This run uses the ASAP7 PDK with modified .lib files. The gates' delay, capacitance and power values were changed, so the results differ from those of the original ASAP7. The other PDK files (.lef, .gds, wire RC) are unchanged.

<file path="src/rtl/whack_game_core.sv">
// Whack-a-mole game engine: LFSR mole selection, per-mole timeout, per-button
// lockout after wrong presses, round timer and a high score held across rounds.
module whack_game_core #(
    parameter int N_MOLES      = 8,
    parameter int SCORE_W      = 8,
    parameter int MOLE_CYCLES  = 500000,
    parameter int LOCK_CYCLES  = 1000000,
    parameter int ROUND_CYCLES = 15000000,
    localparam int IDX_W = (N_MOLES > 1) ? $clog2(N_MOLES) : 1
) (
    input  logic               clk,
    input  logic               rst,
    input  logic               start,
    input  logic [N_MOLES-1:0] btn,
    input  logic [1:0]         mode,
    output logic [IDX_W-1:0]   mole_idx,
    output logic               mole_valid,
    output logic               game_over,
    output logic [SCORE_W-1:0] score,
    output logic [SCORE_W-1:0] misses,
    output logic [SCORE_W-1:0] high_score,
    output logic               new_high,
    output logic [N_MOLES-1:0] lockout
);
    localparam int MC_W = $clog2(MOLE_CYCLES + 1);
    localparam int RC_W = $clog2(ROUND_CYCLES + 1);
    localparam int LC_W = $clog2(LOCK_CYCLES + 1);
    localparam logic [SCORE_W-1:0] SAT = '1;

    // IDLE wait for start | ARM pick next mole | UP mole visible | OVER round finished
    typedef enum logic [1:0] {IDLE, ARM, UP, OVER} state_t;

    state_t             state;
    logic [15:0]        lfsr;
    logic               start_q;
    logic [N_MOLES-1:0] btn_q;
    logic [1:0]         mode_q;
    logic [MC_W-1:0]    mole_cnt;
    logic [MC_W-1:0]    mole_t;
    logic [RC_W-1:0]    round_cnt;
    logic [LC_W-1:0]    lock_cnt [N_MOLES];
    logic [LC_W-1:0]    lock_nxt [N_MOLES];
    logic               start_rise, hit, round_end, expire, enter_over;
    logic [N_MOLES-1:0] press, wrong, mole_sel;
    logic [IDX_W-1:0]   folded, pick;

    assign start_rise = start & ~start_q;
    assign press      = btn & ~btn_q & ~lockout;
    assign mole_sel   = N_MOLES'(1) << mole_idx;
    assign hit        = |(press & mole_sel);
    assign wrong      = press & ~mole_sel;
    assign round_end  = (round_cnt == RC_W'(1));
    assign expire     = (mode_q != 2'd3) && (mole_cnt == MC_W'(1));
    assign enter_over = !start_rise && round_end && ((state == ARM) || (state == UP));
    assign mole_valid = (state == UP);
    assign game_over  = (state == OVER);

    // Fold raw LFSR bits into range, then step past the previous mole
    always_comb begin
        folded = lfsr[IDX_W-1:0];
        if (int'(folded) >= N_MOLES) folded = IDX_W'(int'(folded) - N_MOLES);
        pick = folded;
        if (folded == mole_idx) pick = (int'(folded) == N_MOLES - 1) ? '0 : folded + IDX_W'(1);
    end

    always_comb begin
        case (mode)
            2'd0:    mole_t = MC_W'(MOLE_CYCLES);
            2'd1:    mole_t = MC_W'(MOLE_CYCLES >> 1);
            2'd2:    mole_t = MC_W'(MOLE_CYCLES >> 2);
            default: mole_t = mole_cnt;
        endcase
    end

    always_comb begin
        for (int i = 0; i < N_MOLES; i++) begin
            lock_nxt[i] = (lock_cnt[i] != '0) ? lock_cnt[i] - LC_W'(1) : '0;
            if ((state == UP) && wrong[i]) lock_nxt[i] = LC_W'(LOCK_CYCLES);
            if (start_rise) lock_nxt[i] = '0;
        end
    end

    always_ff @(posedge clk or posedge rst) begin
        if (rst) begin
            state      <= IDLE;
            lfsr       <= 16'hACE1;
            start_q    <= 1'b0;
            btn_q      <= '0;
            mode_q     <= '0;
            mole_idx   <= '0;
            mole_cnt   <= '0;
            round_cnt  <= '0;
            score      <= '0;
            misses     <= '0;
            high_score <= '0;
            new_high   <= 1'b0;
            lockout    <= '0;
            for (int i = 0; i < N_MOLES; i++) lock_cnt[i] <= '0;
        end else begin
            lfsr    <= {lfsr[14:0], lfsr[15] ^ lfsr[13] ^ lfsr[12] ^ lfsr[10]};
            start_q <= start;
            btn_q   <= btn;
            for (int i = 0; i < N_MOLES; i++) begin
                lock_cnt[i] <= lock_nxt[i];
                lockout[i]  <= (lock_nxt[i] != '0);
            end
            new_high <= 1'b0;
            if (enter_over && (score > high_score)) begin
                high_score <= score;
                new_high   <= 1'b1;
            end
            if (start_rise) begin
                state     <= ARM;
                score     <= '0;
                misses    <= '0;
                round_cnt <= RC_W'(ROUND_CYCLES);
            end else begin
                case (state)
                    ARM: begin
                        mole_idx  <= pick;
                        mode_q    <= mode;
                        mole_cnt  <= mole_t;
                        round_cnt <= round_cnt - RC_W'(1);
                        state     <= round_end ? OVER : UP;
                    end
                    UP: begin
                        round_cnt <= round_cnt - RC_W'(1);
                        if (mode_q != 2'd3) mole_cnt <= mole_cnt - MC_W'(1);
                        if (round_end) begin
                            state <= OVER;
                        end else if (hit) begin
                            score <= (score == SAT) ? score : score + SCORE_W'(1);
                            state <= ARM;
                        end else if (expire) begin
                            misses <= (misses == SAT) ? misses : misses + SCORE_W'(1);
                            state  <= ARM;
                        end
                    end
                    default: ;
                endcase
            end
        end
    end
endmodule

</file>
<file path="config.mk">
export PLATFORM = asap7
export DESIGN_NAME = whack_game_core
export DESIGN_NICKNAME = d
export VERILOG_FILES = /design/src/rtl/whack_game_core.sv
export SDC_FILE = /design/constraint.sdc
export NUM_CORES = 1
export LEC_CHECK = 0
export ABC_AREA = 1
export ABC_CLOCK_PERIOD_IN_PS = 5570
export BUFFER_PORTS_ARGS = -buffer_cell BUFx2_ASAP7_75t_R
export CAP_MARGIN = 30
export CORE_MARGIN = 2.5
export CORE_UTILIZATION = 55
export CORNER = WC
export DETAILED_ROUTE_END_ITERATION = 8
export PLACE_DENSITY_LB_ADDON = 0.05
export REMOVE_ABC_BUFFERS = 1
export SETUP_SLACK_MARGIN = 20.0
export SYNTH_ARGS = -nofsm -noshare
export SYNTH_HDL_FRONTEND = slang
export SYNTH_SLANG_ARGS = --single-unit
export WC_NLDM_LIB_FILES = /design/modified/asap7sc7p5t_AO_RVT_SS_nldm_211120.lib /design/modified/asap7sc7p5t_INVBUF_RVT_SS_nldm_220122.lib /design/modified/asap7sc7p5t_OA_RVT_SS_nldm_211120.lib /design/modified/asap7sc7p5t_SIMPLE_RVT_SS_nldm_211120.lib /design/modified/asap7sc7p5t_SEQ_RVT_SS_nldm_220123.lib
</file>
<file path="constraint.sdc">
# times in ps, capacitances in fF
create_clock -name clk -period 5570 [get_ports clk]
set_input_delay 557 -clock clk [delete_from_list [all_inputs] [get_ports clk]]
set_output_delay 557 -clock clk [all_outputs]
set_load 2 [all_outputs]
</file>
<file path="asap7_excerpts/config.mk">
# Excerpt of asap7/config.mk
# The design's config.mk overrides what is set with ?=.
export DONT_USE_CELLS          = *x1p*_ASAP7* *xp*_ASAP7*
export DONT_USE_CELLS          += SDF* ICG*
export IO_PLACER_H             ?= M4
export IO_PLACER_V             ?= M5
export MIN_ROUTING_LAYER       ?= M2
export MIN_CLK_ROUTING_LAYER   ?= M4
export MAX_ROUTING_LAYER       ?= M7
</file>
<file path="asap7_excerpts/tech.lef">
# Excerpt of asap7/lef/asap7_tech_1x_201209.lef
LAYER M2
  TYPE ROUTING ;
  DIRECTION HORIZONTAL ;
  WIDTH 0.018 ;
  PITCH 0.045 0.036 ;
END M2
LAYER M3
  TYPE ROUTING ;
  DIRECTION VERTICAL ;
  PITCH 0.036 ;
  WIDTH 0.018 ;
END M3
LAYER M4
  TYPE ROUTING ;
  DIRECTION HORIZONTAL ;
  PITCH 0.048 ;
  WIDTH 0.024 ;
END M4
LAYER M5
  TYPE ROUTING ;
  DIRECTION VERTICAL ;
  PITCH 0.048 ;
  WIDTH 0.024 ;
END M5
LAYER M6
  TYPE ROUTING ;
  DIRECTION HORIZONTAL ;
  PITCH 0.064 ;
  WIDTH 0.032 ;
END M6
LAYER M7
  TYPE ROUTING ;
  DIRECTION VERTICAL ;
  PITCH 0.064 ;
  WIDTH 0.032 ;
  TYPE ROUTING ;
  DIRECTION VERTICAL ;
END M7
# Excerpt of asap7/lef/asap7sc7p5t_28_R_1x_220121a.lef
SITE asap7sc7p5t
  CLASS CORE ;
  SIZE 0.054 BY 0.270 ;
END asap7sc7p5t
</file>
<file path="asap7_excerpts/setRC.tcl">
# Excerpt of asap7/setRC.tcl
# kohm/um and fF/um, for estimates until the routed wires are extracted.
set_layer_rc -layer M2 -resistance 4.62311E-02 -capacitance 1.84542E-01
set_layer_rc -layer M3 -resistance 3.63251E-02 -capacitance 1.53955E-01
set_layer_rc -layer M4 -resistance 2.03083E-02 -capacitance 1.89434E-01
set_layer_rc -layer M5 -resistance 1.93005E-02 -capacitance 1.71593E-01
set_layer_rc -layer M6 -resistance 1.18619E-02 -capacitance 1.76146E-01
set_layer_rc -layer M7 -resistance 1.25311E-02 -capacitance 1.47030E-01
set_wire_rc -signal -resistance 3.23151E-02 -capacitance 1.73323E-01
set_wire_rc -clock -resistance 5.13971E-02 -capacitance 1.44549E-01
</file>
<file path="asap7_excerpts/modified/cells.lib">
/* modified .lib: these are not the original PDK's values */
/* Excerpt of the modified library that the flow read. It holds, for a selection of cell families,
   the type with the most total area after synthesis of the first run. It also covers part of the
   worst setup path after layout of the first run. Some of that path's arcs have their delay table,
   with only the index points near the path's slews and loads. Of an arc's conditions, only those
   that set its delay on the path are kept. Further tables are examples, with their first few index
   points only. Units and nominal conditions, the same in each file, are given once. Everything else
   is left out. */
/* /design/modified/asap7sc7p5t_AO_RVT_SS_nldm_211120.lib (modified) */
library (asap7sc7p5t_AO_RVT_SS_nldm_211120) {
  delay_model : table_lookup;
  capacitive_load_unit (1,ff);
  leakage_power_unit : "1pW";
  time_unit : "1ps";
  voltage_unit : "1V";
  input_threshold_pct_fall : 50;
  input_threshold_pct_rise : 50;
  nom_voltage : 0.63;
  output_threshold_pct_fall : 50;
  output_threshold_pct_rise : 50;
  slew_lower_threshold_pct_fall : 10;
  slew_lower_threshold_pct_rise : 10;
  slew_upper_threshold_pct_fall : 90;
  slew_upper_threshold_pct_rise : 90;
  lu_table_template (delay_template_7x7_x1) {
    variable_1 : input_net_transition;
    variable_2 : total_output_net_capacitance;
  }
  cell (AO21x1_ASAP7_75t_R) {
    area : 0.08748;
    leakage_power () {
      value : 909.475;
    }
    pin (Y) {
      direction : output;
      function : "(A1 * A2) + (B)";
      timing () {
        related_pin : "A1";
        timing_sense : positive_unate;
        timing_type : combinational;
        cell_rise (delay_template_7x7_x1) {
          index_1 ("5, 10, 20");
          index_2 ("0.72, 1.44");
          values ( \
            "36.305, 44.0304", \
            "38.1628, 45.8929", \
            "41.7561, 49.4357" \
          );
        }
      }
    }
    pin (A1) {
      direction : input;
      capacitance : 0.560812;
    }
    pin (A2) {
      direction : input;
      capacitance : 0.575795;
    }
    pin (B) {
      direction : input;
      capacitance : 0.576764;
    }
  }
}
/* /design/modified/asap7sc7p5t_INVBUF_RVT_SS_nldm_220122.lib (modified) */
library (asap7sc7p5t_INVBUF_RVT_SS_nldm_211120) {
  lu_table_template (delay_template_7x7_x1) {
    variable_1 : input_net_transition;
    variable_2 : total_output_net_capacitance;
  }
  cell (BUFx2_ASAP7_75t_R) {
    area : 0.0729;
    leakage_power () {
      value : 1471;
    }
    pin (Y) {
      direction : output;
      function : "A";
    }
    pin (A) {
      direction : input;
      capacitance : 0.45585;
    }
  }
  cell (BUFx6f_ASAP7_75t_R) {
    area : 0.1458;
    pin (Y) {
      direction : output;
      function : "A";
      timing () {
        related_pin : "A";
        timing_sense : positive_unate;
        timing_type : combinational;
        cell_rise (delay_template_7x7_x1) {
          index_1 ("10, 20, 40, 80, 160, 320");
          index_2 ("23.04, 46.08, 92.16, 184.32");
          values ( \
            "43.8557, 67.8178, 115.472, 210.661", \
            "47.2447, 71.2367, 118.935, 214.134", \
            "53.6307, 77.5986, 125.291, 220.485", \
            "62.8698, 86.8875, 134.521, 229.723", \
            "75.9802, 99.9485, 147.545, 242.756", \
            "93.9865, 117.761, 165.296, 261.047" \
          );
        }
      }
    }
    pin (A) {
      direction : input;
      capacitance : 1.00732;
    }
  }
  cell (INVx1_ASAP7_75t_R) {
    area : 0.04374;
    leakage_power () {
      value : 417.223;
    }
    pin (Y) {
      direction : output;
      function : "!A";
    }
    pin (A) {
      direction : input;
      capacitance : 0.567191;
    }
  }
  cell (INVx2_ASAP7_75t_R) {
    area : 0.05832;
    pin (Y) {
      direction : output;
      function : "!A";
      timing () {
        related_pin : "A";
        timing_sense : negative_unate;
        timing_type : combinational;
        cell_rise (delay_template_7x7_x1) {
          index_1 ("40, 80, 160");
          index_2 ("1.44, 2.88, 5.76");
          values ( \
            "18.9128, 25.7825, 35.8029", \
            "24.9849, 34.5023, 48.6122", \
            "32.7046, 45.6578, 65.2951" \
          );
        }
      }
    }
    pin (A) {
      direction : input;
      capacitance : 1.08717;
    }
  }
}
/* /design/modified/asap7sc7p5t_OA_RVT_SS_nldm_211120.lib (modified) */
library (asap7sc7p5t_OA_RVT_SS_nldm_211120) {
  lu_table_template (delay_template_7x7_x1) {
    variable_1 : input_net_transition;
    variable_2 : total_output_net_capacitance;
  }
  power_lut_template (power_template_7x7_x1) {
    variable_1 : input_transition_time;
    variable_2 : total_output_net_capacitance;
  }
  cell (OAI21x1_ASAP7_75t_R) {
    area : 0.11664;
    leakage_power () {
      value : 1240.99;
    }
    pin (Y) {
      direction : output;
      function : "(!A1 * !A2) + (!B)";
      timing () {
        related_pin : "B";
        timing_sense : negative_unate;
        timing_type : combinational;
        when : "(!A1 * A2)";
        cell_fall (delay_template_7x7_x1) {
          index_1 ("160, 320");
          index_2 ("5.76, 11.52");
          values ( \
            "72.4168, 101.966", \
            "97.3427, 136.619" \
          );
        }
      }
      internal_power () {
        related_pin : "B";
        when : "(!A1 * A2)";
        rise_power (power_template_7x7_x1) {
          index_1 ("5, 10, 20");
          index_2 ("0.72, 1.44, 2.88");
          values ( \
            "0.268122, 0.271477, 0.274421", \
            "0.263357, 0.266704, 0.27145", \
            "0.256929, 0.261439, 0.264602" \
          );
        }
      }
    }
    pin (A1) {
      direction : input;
      capacitance : 1.21332;
    }
    pin (A2) {
      direction : input;
      capacitance : 1.03175;
    }
    pin (B) {
      direction : input;
      capacitance : 1.37772;
    }
  }
}
/* /design/modified/asap7sc7p5t_SIMPLE_RVT_SS_nldm_211120.lib (modified) */
library (asap7sc7p5t_SIMPLE_RVT_SS_nldm_211120) {
  lu_table_template (delay_template_7x7_x1) {
    variable_1 : input_net_transition;
    variable_2 : total_output_net_capacitance;
  }
  power_lut_template (power_template_7x7_x1) {
    variable_1 : input_transition_time;
    variable_2 : total_output_net_capacitance;
  }
  cell (AND2x2_ASAP7_75t_R) {
    area : 0.08748;
    leakage_power () {
      value : 1400.25;
    }
    pin (Y) {
      direction : output;
      function : "(A * B)";
      timing () {
        related_pin : "A";
        timing_sense : positive_unate;
        timing_type : combinational;
        cell_rise (delay_template_7x7_x1) {
          index_1 ("5, 10");
          index_2 ("1.44, 2.88");
          values ( \
            "33.4313, 40.1346", \
            "35.116, 41.816" \
          );
        }
      }
    }
    pin (A) {
      direction : input;
      capacitance : 0.357997;
    }
    pin (B) {
      direction : input;
      capacitance : 0.39231;
    }
  }
  cell (MAJx2_ASAP7_75t_R) {
    area : 0.13122;
    leakage_power () {
      value : 1399.14;
    }
    pin (Y) {
      direction : output;
      function : "(A * B) + (A * C) + (B * C)";
      timing () {
        related_pin : "A";
        timing_sense : positive_unate;
        timing_type : combinational;
        cell_rise (delay_template_7x7_x1) {
          index_1 ("5, 10, 20");
          index_2 ("1.44, 2.88, 5.76");
          values ( \
            "32.9784, 39.1035, 49.7103", \
            "34.5648, 40.6728, 51.2926", \
            "37.8898, 43.9844, 54.584" \
          );
        }
      }
    }
    pin (A) {
      direction : input;
      capacitance : 0.661497;
    }
    pin (B) {
      direction : input;
      capacitance : 1.24501;
    }
    pin (C) {
      direction : input;
      capacitance : 1.05032;
    }
  }
  cell (NAND2x1_ASAP7_75t_R) {
    area : 0.08748;
    leakage_power () {
      value : 622.139;
    }
    pin (Y) {
      direction : output;
      function : "(!A) + (!B)";
      timing () {
        related_pin : "B";
        timing_sense : negative_unate;
        timing_type : combinational;
        cell_rise (delay_template_7x7_x1) {
          index_1 ("5, 10, 20");
          index_2 ("0.72, 1.44");
          values ( \
            "11.8794, 16.5797", \
            "13.4027, 18.1568", \
            "16.8461, 21.4269" \
          );
        }
      }
      internal_power () {
        related_pin : "B";
        rise_power (power_template_7x7_x1) {
          index_1 ("5, 10");
          index_2 ("0.72, 1.44, 2.88");
          values ( \
            "0.136254, 0.140516, 0.143616", \
            "0.130658, 0.135994, 0.13969" \
          );
        }
      }
    }
    pin (A) {
      direction : input;
      capacitance : 0.887903;
    }
    pin (B) {
      direction : input;
      capacitance : 0.887466;
    }
  }
  cell (NOR2x1_ASAP7_75t_R) {
    area : 0.08748;
    leakage_power () {
      value : 770.942;
    }
    pin (Y) {
      direction : output;
      function : "(!A * !B)";
    }
    pin (A) {
      direction : input;
      capacitance : 0.855587;
    }
    pin (B) {
      direction : input;
      capacitance : 0.869645;
    }
  }
  cell (NOR2x2_ASAP7_75t_R) {
    area : 0.1458;
    pin (Y) {
      direction : output;
      function : "(!A * !B)";
      timing () {
        related_pin : "B";
        timing_sense : negative_unate;
        timing_type : combinational;
        cell_rise (delay_template_7x7_x1) {
          index_1 ("40, 80");
          index_2 ("1.44, 2.88, 5.76");
          values ( \
            "20.3278, 26.5353, 36.402", \
            "25.1482, 33.4992, 46.7528" \
          );
        }
      }
    }
    pin (A) {
      direction : input;
      capacitance : 1.64722;
    }
    pin (B) {
      direction : input;
      capacitance : 1.75377;
    }
  }
  cell (OR3x1_ASAP7_75t_R) {
    area : 0.08748;
    leakage_power () {
      value : 889.288;
    }
    pin (Y) {
      direction : output;
      function : "(A) + (B) + (C)";
      timing () {
        related_pin : "A";
        timing_sense : positive_unate;
        timing_type : combinational;
        cell_rise (delay_template_7x7_x1) {
          index_1 ("5, 10");
          index_2 ("0.72, 1.44");
          values ( \
            "19.6358, 24.6103", \
            "21.4159, 26.4148" \
          );
        }
      }
    }
    pin (A) {
      direction : input;
      capacitance : 0.466802;
    }
    pin (B) {
      direction : input;
      capacitance : 0.434268;
    }
    pin (C) {
      direction : input;
      capacitance : 0.43471;
    }
  }
  cell (TIEHIx1_ASAP7_75t_R) {
    area : 0.04374;
    leakage_power () {
      value : 0.733538;
    }
    pin (H) {
      direction : output;
      function : "1";
    }
  }
  cell (XOR2x2_ASAP7_75t_R) {
    area : 0.16038;
    leakage_power () {
      value : 1678.68;
    }
    pin (Y) {
      direction : output;
      function : "(A * !B) + (!A * B)";
      timing () {
        related_pin : "A";
        timing_sense : positive_unate;
        timing_type : combinational;
        when : "!B";
        cell_rise (delay_template_7x7_x1) {
          index_1 ("5, 10");
          index_2 ("1.44, 2.88, 5.76");
          values ( \
            "34.0164, 40.3038, 51.137", \
            "35.5164, 41.7903, 52.6158" \
          );
        }
      }
    }
    pin (A) {
      direction : input;
      capacitance : 0.974343;
    }
    pin (B) {
      direction : input;
      capacitance : 1.03633;
    }
  }
}
/* /design/modified/asap7sc7p5t_SEQ_RVT_SS_nldm_220123.lib (modified) */
library (asap7sc7p5t_SEQ_RVT_SS_nldm_220123) {
  lu_table_template (delay_template_7x7) {
    variable_1 : input_net_transition;
    variable_2 : total_output_net_capacitance;
  }
  power_lut_template (passive_power_template_7x1) {
    variable_1 : input_transition_time;
  }
  cell (DFFASRHQNx1_ASAP7_75t_R) {
    area : 0.37908;
    leakage_power () {
      value : 2482.72;
    }
    pin (QN) {
      direction : output;
      function : "IQN";
      timing () {
        related_pin : "CLK";
        timing_sense : non_unate;
        timing_type : rising_edge;
        cell_rise (delay_template_7x7) {
          index_1 ("5, 10, 20");
          index_2 ("0.72, 1.44, 2.88");
          values ( \
            "87.4769, 96.9086, 112.548", \
            "89.6136, 99.0624, 114.698", \
            "93.9268, 103.385, 119.022" \
          );
        }
      }
    }
    pin (CLK) {
      direction : input;
      capacitance : 0.433982;
      internal_power () {
        when : "(!D * !RESETN * !SETN * !QN)";
        rise_power (passive_power_template_7x1) {
          index_1 ("5, 10, 20");
          values ( \
            "0.169814, 0.168557, 0.166565" \
          );
        }
      }
    }
    pin (D) {
      direction : input;
      capacitance : 0.527811;
    }
    pin (RESETN) {
      direction : input;
      capacitance : 0.704025;
    }
    pin (SETN) {
      direction : input;
      capacitance : 1.02641;
    }
    ff (IQN,IQNN) {
      clear : "!SETN";
      clocked_on : "CLK";
      next_state : "!D";
      preset : "!RESETN";
    }
  }
}
</file>
# results with the modified .lib
The excerpt's cells in the synthesized netlist of the first run
cells by type
  cell type                      number  area of all instances (µm²)
  DFFASRHQNx1                    268     101.593
  NAND2x1                        397     34.730
  OAI21x1                        203     23.678
  NOR2x1                         251     21.957
  INVx1                          391     17.102
  XOR2x2                         77      12.349
  AND2x2                         80      6.998
  AO21x1                         41      3.587
  NOR2x2                         22      3.208
  OR3x1                          32      2.799
  BUFx2                          29      2.114
  INVx2                          16      0.933
  MAJx2                          2       0.262
  BUFx6f                         1       0.146
  TIEHIx1                        1       0.044
  types not in the excerpt (26)  260     36.610
  total                          2071    268.112

Worst setup path after layout of the first run, arc by arc
With extracted wires. A load is pins plus wire; the timer also models wire resistance, so a delay can differ from the table's value at that load.

launch
  path type = in2reg
  input arrival = 557.0 ps

arcs
  cell type  arc     transitions   wire delay to the input (ps)  input transition (ps)  output load (fF)  cell delay (ps)  output arrival (ps)
  BUFx2      A -> Y  fall -> fall  0.0                           0.1                    1.59              25.5             582.5
  NAND2x1    B -> Y  fall -> rise  0.1                           15.0                   1.08              17.4             600.0
  BUFx6f     A -> Y  rise -> rise  0.1                           30.6                   43.59             60.0             660.1
  BUFx6f     A -> Y  rise -> rise  27.4                          142.6                  51.07             89.4             776.9
  BUFx3      A -> Y  rise -> rise  13.7                          144.1                  38.41             125.7            916.3
  OAI21x1    B -> Y  rise -> fall  9.2                           196.1                  9.26              96.5             1022.0
  INVx2      A -> Y  fall -> rise  0.7                           124.0                  4.11              47.8             1070.5
  NAND2x2    A -> Y  rise -> fall  0.3                           61.9                   5.67              31.9             1102.6
  NOR2x2     B -> Y  fall -> rise  0.7                           59.1                   1.78              24.3             1127.6
  NOR3x1     C -> Y  rise -> fall  0.1                           31.0                   1.07              26.6             1154.3
  NAND2x1    A -> Y  fall -> rise  0.1                           27.2                   0.93              23.3             1177.7
  NOR2x1     B -> Y  rise -> fall  0.1                           27.8                   1.74              22.9             1200.6
  NAND2x2    A -> Y  fall -> rise  0.1                           28.3                   0.78              19.8             1220.6

end of the path
  arrival = 1220.7 ps
  data required time = 5645.7 ps
  path slack = 4425.1 ps

# results with the modified .lib
==> flow_metrics.py, run 1 <==
metrics = {
    "clocking": {
        "ctsHoldBuffers": 0,
        "clkTransAtPathRegs_ps": 22,
        "cts_tree": "built",
        "numCtsBuffers": 19,
        "cts_resized": 0,
        "cts_buffer_depth": 3,
        "htreeDepth": 1,
        "cts_setup_buffers": 0,
        "clk_latency_ps": 121,
        "clock_sinks": 268,
        "cts_root_buf": "BUFx8",
    },
    "critical_path": {
        "crit_chain": "BUFx2 -> NAND2x1 -> BUFx6f -> BUFx6f -> BUFx3 -> OAI21x1 -> INVx2 -> NAND2x2 -> NOR2x2 -> NOR3x1 -> NAND2x1 -> NOR2x1 -> NAND2x2",
        "start_kind": "primary input",
        "crit_path_max_fanout": 42,
        "crit_type": "in2reg",
        "critPathArrivalTime_ps": 1221,
        "max_stage_delay_ps": 126,
        "endpoint_kind": "flip-flop",
        "path_delay_family": "buffers and inverters",
        "crit_buf_inv": 5,
        "worstPathRequired_ps": 5646,
        "critical-path-slowest-cell": "BUFx3",
    },
    "detailed_routing": {
        "drt.antenna.violating_nets": 0,
        "firstDrtPassIters": 4,
        "avgViaCountPerCell": 6.401,
        "drc": 0,
        "dr_wl_m3_um": 2275,
        "routed_wl_um": 4401,
        "num_vias": 16310,
        "wirelength_m2_um": 1801,
        "wl_m4_um": 240,
        "avgRoutedWirePerCell_um": 1.727,
        "dr.first_iter.drc_count": 262,
    },
    "placement": {
        "gp_congestion": 0.5392,
        "dp_hpwl_um": 3383,
        "io_buffers": 50,
        "placed_area_um2": 285.3,
    },
    "final_layout": {
        "multi_input_area_um2": 144.1,
        "regArea_um2": 101.6,
        "final_util_pct": 60.69,
        "final_cell_mix": "NAND2x1, INVx1, DFFASRHQNx1, TIEHIx1, NOR2x1",
        "final_common_cell": "NAND2x1",
        "num_antenna_cells": 0,
        "final_layout_size_suffix_gt1_share_pct": 16.43,
        "fillers": 2695,
        "final_cell_area_um2": 292.4,
        "nets": 2386,
        "area.growth.synth_to_final_pct": 9.076,
    },
    "sta": {
        "worst_slew_pin_slew_ps": 264.4,
        "maxSlewHeadroom_pct": 17.39,
        "tns_ps": 0,
        "holdWs_ps": 69.19,
        "setup_viol_count_final": 0,
        "fmax_mhz": 873.4,
        "slew_violations": 0,
        "hold_violations": 0,
        "fin_skew_ps": 11.66,
        "fin_crit_ps": 1145,
        "rsz0062_at_grt": "false",
        "finalCritPeriodShare_pct": 20.56,
    },
    "power": {
        "swShare_pct": 51.43,
        "ir_drop_v": 0.0005454,
        "p_leak_nw": 1754,
        "switchingPower_w": 0.0001248,
        "intPower_w": 0.0001161,
        "cellPowerDensity_nw_per_um2": 829.7,
        "p_clk_share_pct": 12.6,
        "pwr-share-comb_pct": 62.6,
        "seq_power_share_pct": 24.8,
    },
    "global_routing": {
        "grt.total_usage_pct": 7.241,
        "grt-ovfl-total": 0,
        "grt_max_degree": 63,
        "first_global_vias": 15350,
        "grt_pass1_wl_um": 7326,
    },
    "die": {
        "die_y_um": 27.08,
        "die-area_um2": 733.2,
        "ioPinCount": 51,
        "start_util_pct": 55.64,
        "die_w_um": 27.08,
        "rows": 81,
        "core_um2": 481.8,
    },
    "logic_synthesis": {
        "ys_types": 41,
        "ys_seq_elements": 268,
        "syn_avg_cell_area_um2": 0.1295,
        "synthArstFlopShare_pct": 100.0,
        "syn_area_um2": 268.1,
        "ys.warnings.count": 1,
        "synth_top_flop_cell": "DFFASRHQNx1",
        "synthCells": 2071,
        "seq_area_frac_synth_pct": 37.89,
    },
    "outcome": {
        "status": "completed",
    },
    "run": {
        "drv_cap": 0,
    },
    "min_path": {
        "hp-class": "reg2reg",
    },
}
[routing by layer]
layer | vias to the layer above | global-route usage (%) | part of all wire (%)
M7 | - | 0 | 0
M6 | 0 | 0 | 0
M5 | 0 | 0.9674 | 1.9
M4 | 56 | 1.106 | 5.5
M3 | 509 | 15.50 | 52
M2 | 9163 | 17.39 | 41
M1 | 6583 | - | -
[sequential cells by signal, summed over array words and instances, names as in the netlist, 2 cells and up]
register    flops
mole_idx        3
lockout         8
btn_q           8
mode_q          2
state           2
mole_cnt       19
score           8
round_cnt      24
lock_cnt      160
misses          8
lfsr           16
high_score      8
[synth_stat cells (29+ instances only)]
cell type / number / area share (%)
AND2x2: 80 / 2.6
AO21x1: 41 / 1.3
BUFx2: 29 / 0.79
DFFASRHQNx1: 268 / 38
INVx1: 391 / 6.4
NAND2x1: 397 / 13
NAND3x1: 56 / 3.3
NOR2x1: 251 / 8.2
OAI21x1: 203 / 8.8
OR3x1: 32 / 1.0
XNOR2x2: 33 / 2.0
XOR2x2: 77 / 4.6
[power by group through the flow]
stage	clock network (W)	registers [W]	logic, W
global route	0.0000326	0.0000615	0.000162
detailed placement	0	0.0000610	0.000152
global placement	0	0.0000607	0.000151
CTS	0.0000312	0.0000605	0.000153
floorplan	0	0.0000594	0.000139
finish	0.0000305	0.0000603	0.000152
[cell families after synthesis]
family / Yosys count / share of synthesized area, %
buffers and inverters: 457 / 8.331
and+or+nand+nor: 938 / 34.55
adders and majority gates: 2 / 0.09788
AOI/OAI and AO/OA: 295 / 12.53
other: 1 / 0.01631
xor gates and xnor gates: 110 / 6.580
DFF: 268 / 37.89
[worst paths after layout]
| kind | from | to | slack [ps] | cells past startpoint |
|---|---|---|---|---|
| hold / removal | lfsr[6]$_DFF_PP1_ | lfsr[7]$_DFF_PP1_ | 69 | 1 |
| hold reg to reg | lfsr[6]$_DFF_PP1_ | lfsr[7]$_DFF_PP1_ | 69 | 1 |
| setup / recovery | start | lockout[1]$_DFF_PP0_ | 4425 | 13 |
| setup reg to reg | start_q$_DFF_PP0_ | lockout[1]$_DFF_PP0_ | 4775 | 12 |
| max in group asynchronous | rst | lfsr[11]$_DFF_PP1_ | 4774 | 4 |
| min in group asynchronous | rst | misses[7]$_DFFE_PP0P_ | 469 | 2 |
[area by class of cell]
| class | count | share of cell area (%) |
|---|---|---|
| clock buffers | 25 | 2.099 |
| flip-flops and latches | 268 | 34.74 |
| repair buffers | 60 | 1.605 |
| well taps | 162 | 1.615 |
| inverters | 411 | 6.317 |
| multi-input cells | 1345 | 49.29 |
| tie cells | 268 | 4.008 |
| clock inverters | 9 | 0.3290 |
[stage by stage]
step                instances  setup slack, ps  power [W]
CTS                      2548             4440  0.0002448
floorplan                2292             3320  0.0001987
finish                   2548             4425  0.0002426
detailed placement       2514             4315  0.0002134
global placement         2514             4327  0.0002120
global route             2548             4404  0.0002557
Power figures use the tool's default switching activity.
==> run 2, diff against run 1 <==
ABC_CLOCK_PERIOD_IN_PS = 940   (was 5570)
clock period = 940 ps   (was 5570 ps; I/O delays follow)
# results with the modified .lib
==> run 2 against run 1 <==
First-iteration DRC count increased by 2.7%. Non-clock buffer count up 17. Final area increased by 0.43%. Worst hold slack got worse by 57 ps.
==> flow_metrics.py, run 2 (synthesis gave the netlist of run 1 again) <==
metrics = {
    "detailed_routing": {
        "avgRoutedWirePerCell_um": 1.714,
        "dr_wl_m3_um": 2284,
        "num_vias": 16370,
        "firstDrtPassIters": 3,
        "routed_wl_um": 4395,
        "avgViaCountPerCell": 6.386,
        "dr.first_iter.drc_count": 269,
        "drt.antenna.violating_nets": 0,
        "top_layer": "M5",
        "drc": 0,
        "wl_m4_um": 252,
        "wirelength_m2_um": 1790,
    },
    "sta": {
        "finalCritPeriodShare_pct": 76.94,
        "holdWs_ps": 11.74,
        "setup_viol_count_final": 0,
        "fmax_mhz": 1383,
        "worst_slew_pin_slew_ps": 266.0,
        "slew_violations": 0,
        "fin_skew_ps": 13.79,
        "hold_violations": 0,
        "fin_crit_ps": 723.3,
        "maxSlewHeadroom_pct": 16.86,
        "fin_ws_ps": 216.7,
        "rsz0062_at_grt": "false",
    },
    "critical_path": {
        "cp_common_cell": "NAND2x1",
        "crit_chain": "INVx2 -> NOR2x2 -> INVx1 -> OR3x1 -> NAND2x1 -> NOR2x2 -> NAND2x1 -> NAND2x1 -> NOR2x1 -> NAND2x1 -> NOR2x1 -> NAND2x1",
        "r2r_slack_ps": 217,
        "critPathArrivalTime_ps": 805,
        "worstPathRequired_ps": 1022,
        "start_kind": "flip-flop",
        "endpoint_kind": "flip-flop",
        "max_stage_delay_ps": 132,
        "crit_path_max_fanout": 21,
        "critical-path-slowest-cell": "DFFASRHQNx1",
        "crit_type": "reg2reg",
    },
    "power": {
        "ir_drop_v": 0.003005,
        "swShare_pct": 51.61,
        "pwr-share-comb_pct": 62.6,
        "p_clk_share_pct": 12.5,
        "intPower_w": 0.0006899,
        "cellPowerDensity_nw_per_um2": 4866,
        "seq_power_share_pct": 24.9,
        "switchingPower_w": 0.0007375,
        "p_leak_nw": 1768,
    },
    "global_routing": {
        "grt_max_degree": 74,
        "first_global_vias": 15620,
        "grt.total_usage_pct": 7.286,
        "grt-ovfl-total": 0,
        "grt_pass1_wl_um": 7427,
    },
    "final_layout": {
        "largest_reg_flops": 160,
        "final_common_cell": "NAND2x1",
        "final_layout_size_suffix_gt1_share_pct": 16.99,
        "final_util_pct": 60.96,
        "final_cell_area_um2": 293.7,
        "top_regs": "lock_cnt (160), round_cnt (24), mole_cnt (19)",
        "finalNonFillerCells": 2564,
        "area.growth.synth_to_final_pct": 9.549,
        "nets": 2403,
        "final_cell_mix": "NAND2x1, INVx1, DFFASRHQNx1, TIEHIx1, NOR2x1",
        "top_register": "lock_cnt",
        "num_antenna_cells": 0,
    },
    "run": {
        "drv_cap": 0,
    },
    "placement": {
        "io_buffers": 50,
        "dp_slack_ps": 224.7,
        "placed_area_um2": 285.3,
        "dp_hpwl_um": 3361,
        "dp.cells": 2513,
        "gp_congestion": 0.5399,
    },
    "outcome": {
        "status": "completed",
    },
    "clocking": {
        "htreeDepth": 1,
        "clk_latency_ps": 123,
        "cts_root_buf": "BUFx8",
        "cts_buffer_depth": 3,
        "numCtsBuffers": 19,
        "cts_resized": 0,
        "clock_sinks": 268,
        "clkTransAtPathRegs_ps": 25,
        "cts_tree": "built",
    },
    "die": {
        "die-area_um2": 733.2,
        "start_util_pct": 55.64,
        "die_w_um": 27.08,
        "rows": 81,
        "core_um2": 481.8,
        "ioPinCount": 51,
        "die_y_um": 27.08,
    },
    "min_path": {
        "hp-class": "in2async",
    },
}
run 2: changes by cell type in the layout (fill, tap and decap cells not counted), sizes merged:
cell	previous run	this run
INV	419	417
BUF	85	103
run 2: stage by stage:
| step | setup TNS [ps] | power, W |
|---|---|---|
| floorplan | -196347 | 0.001170 |
| global placement | 0 | 0.001246 |
| detailed placement | 0 | 0.001256 |
| CTS | 0 | 0.001441 |
| global route | 0 | 0.001507 |
| finish | 0 | 0.001429 |
run 2: what timing repair did:
action                    4_1_cts  5_1_grt
setup buffers                   0        0
hold endpoints to repair        9        0
hold buffers                   18        0
run 2: layout make-up:
class | count | area, µm²
Clock inverter | 7 | 0.8311
Fill cell | 2662 | 188.1
Multi-Input combinational cell | 1345 | 144.1
Timing Repair Buffer | 77 | 5.978
Sequential cell | 268 | 101.6
Inverter | 411 | 18.47
Tap cell | 162 | 4.724
Tie cell | 268 | 11.72
Clock buffer | 26 | 6.255
run 2: power by group through the flow:
stage          Combinational [W]  Sequential (W)  Clock [W]
2_1_floorplan           0.000819        0.000350          0
3_3_place_gp            0.000888        0.000358          0
3_5_place_dp            0.000896        0.000359          0
4_1_cts                 0.000900        0.000357   0.000183
5_1_grt                 0.000952        0.000363   0.000192
6_report                0.000894        0.000356   0.000179
run 2: layer usage:
metal / GRT usage (%) / vias to the layer above
M3: 15.64 / 483
M4: 1.059 / 62
M7: 0 / -
M6: 0 / 0
M5: 0.9836 / 0
M1: - / 6615
M2: 17.47 / 9214
run 2: final timing paths:
check | from | to | cells after the start
setup / recovery | state[0]$_DFFE_PP0P_ | lockout[4]$_DFF_PP0_ | 12
hold / removal | rst | lock_cnt[6]$_DFF_PP0_ | 2
setup reg to reg | state[0]$_DFFE_PP0P_ | lockout[4]$_DFF_PP0_ | 12
hold reg to reg | lfsr[9]$_DFF_PP0_ | lfsr[10]$_DFF_PP1_ | 1
max in group asynchronous | rst | lfsr[11]$_DFF_PP1_ | 3
min in group clk | mode[0] | mode_q[0]$_DFFE_PP0P_ | 2
run 2: worst max-delay path, delay by kind of cell (launching register included):
family,cells,cell delay (ps)
flops,1,132
buf+inv,2,145
simple gates,10,395
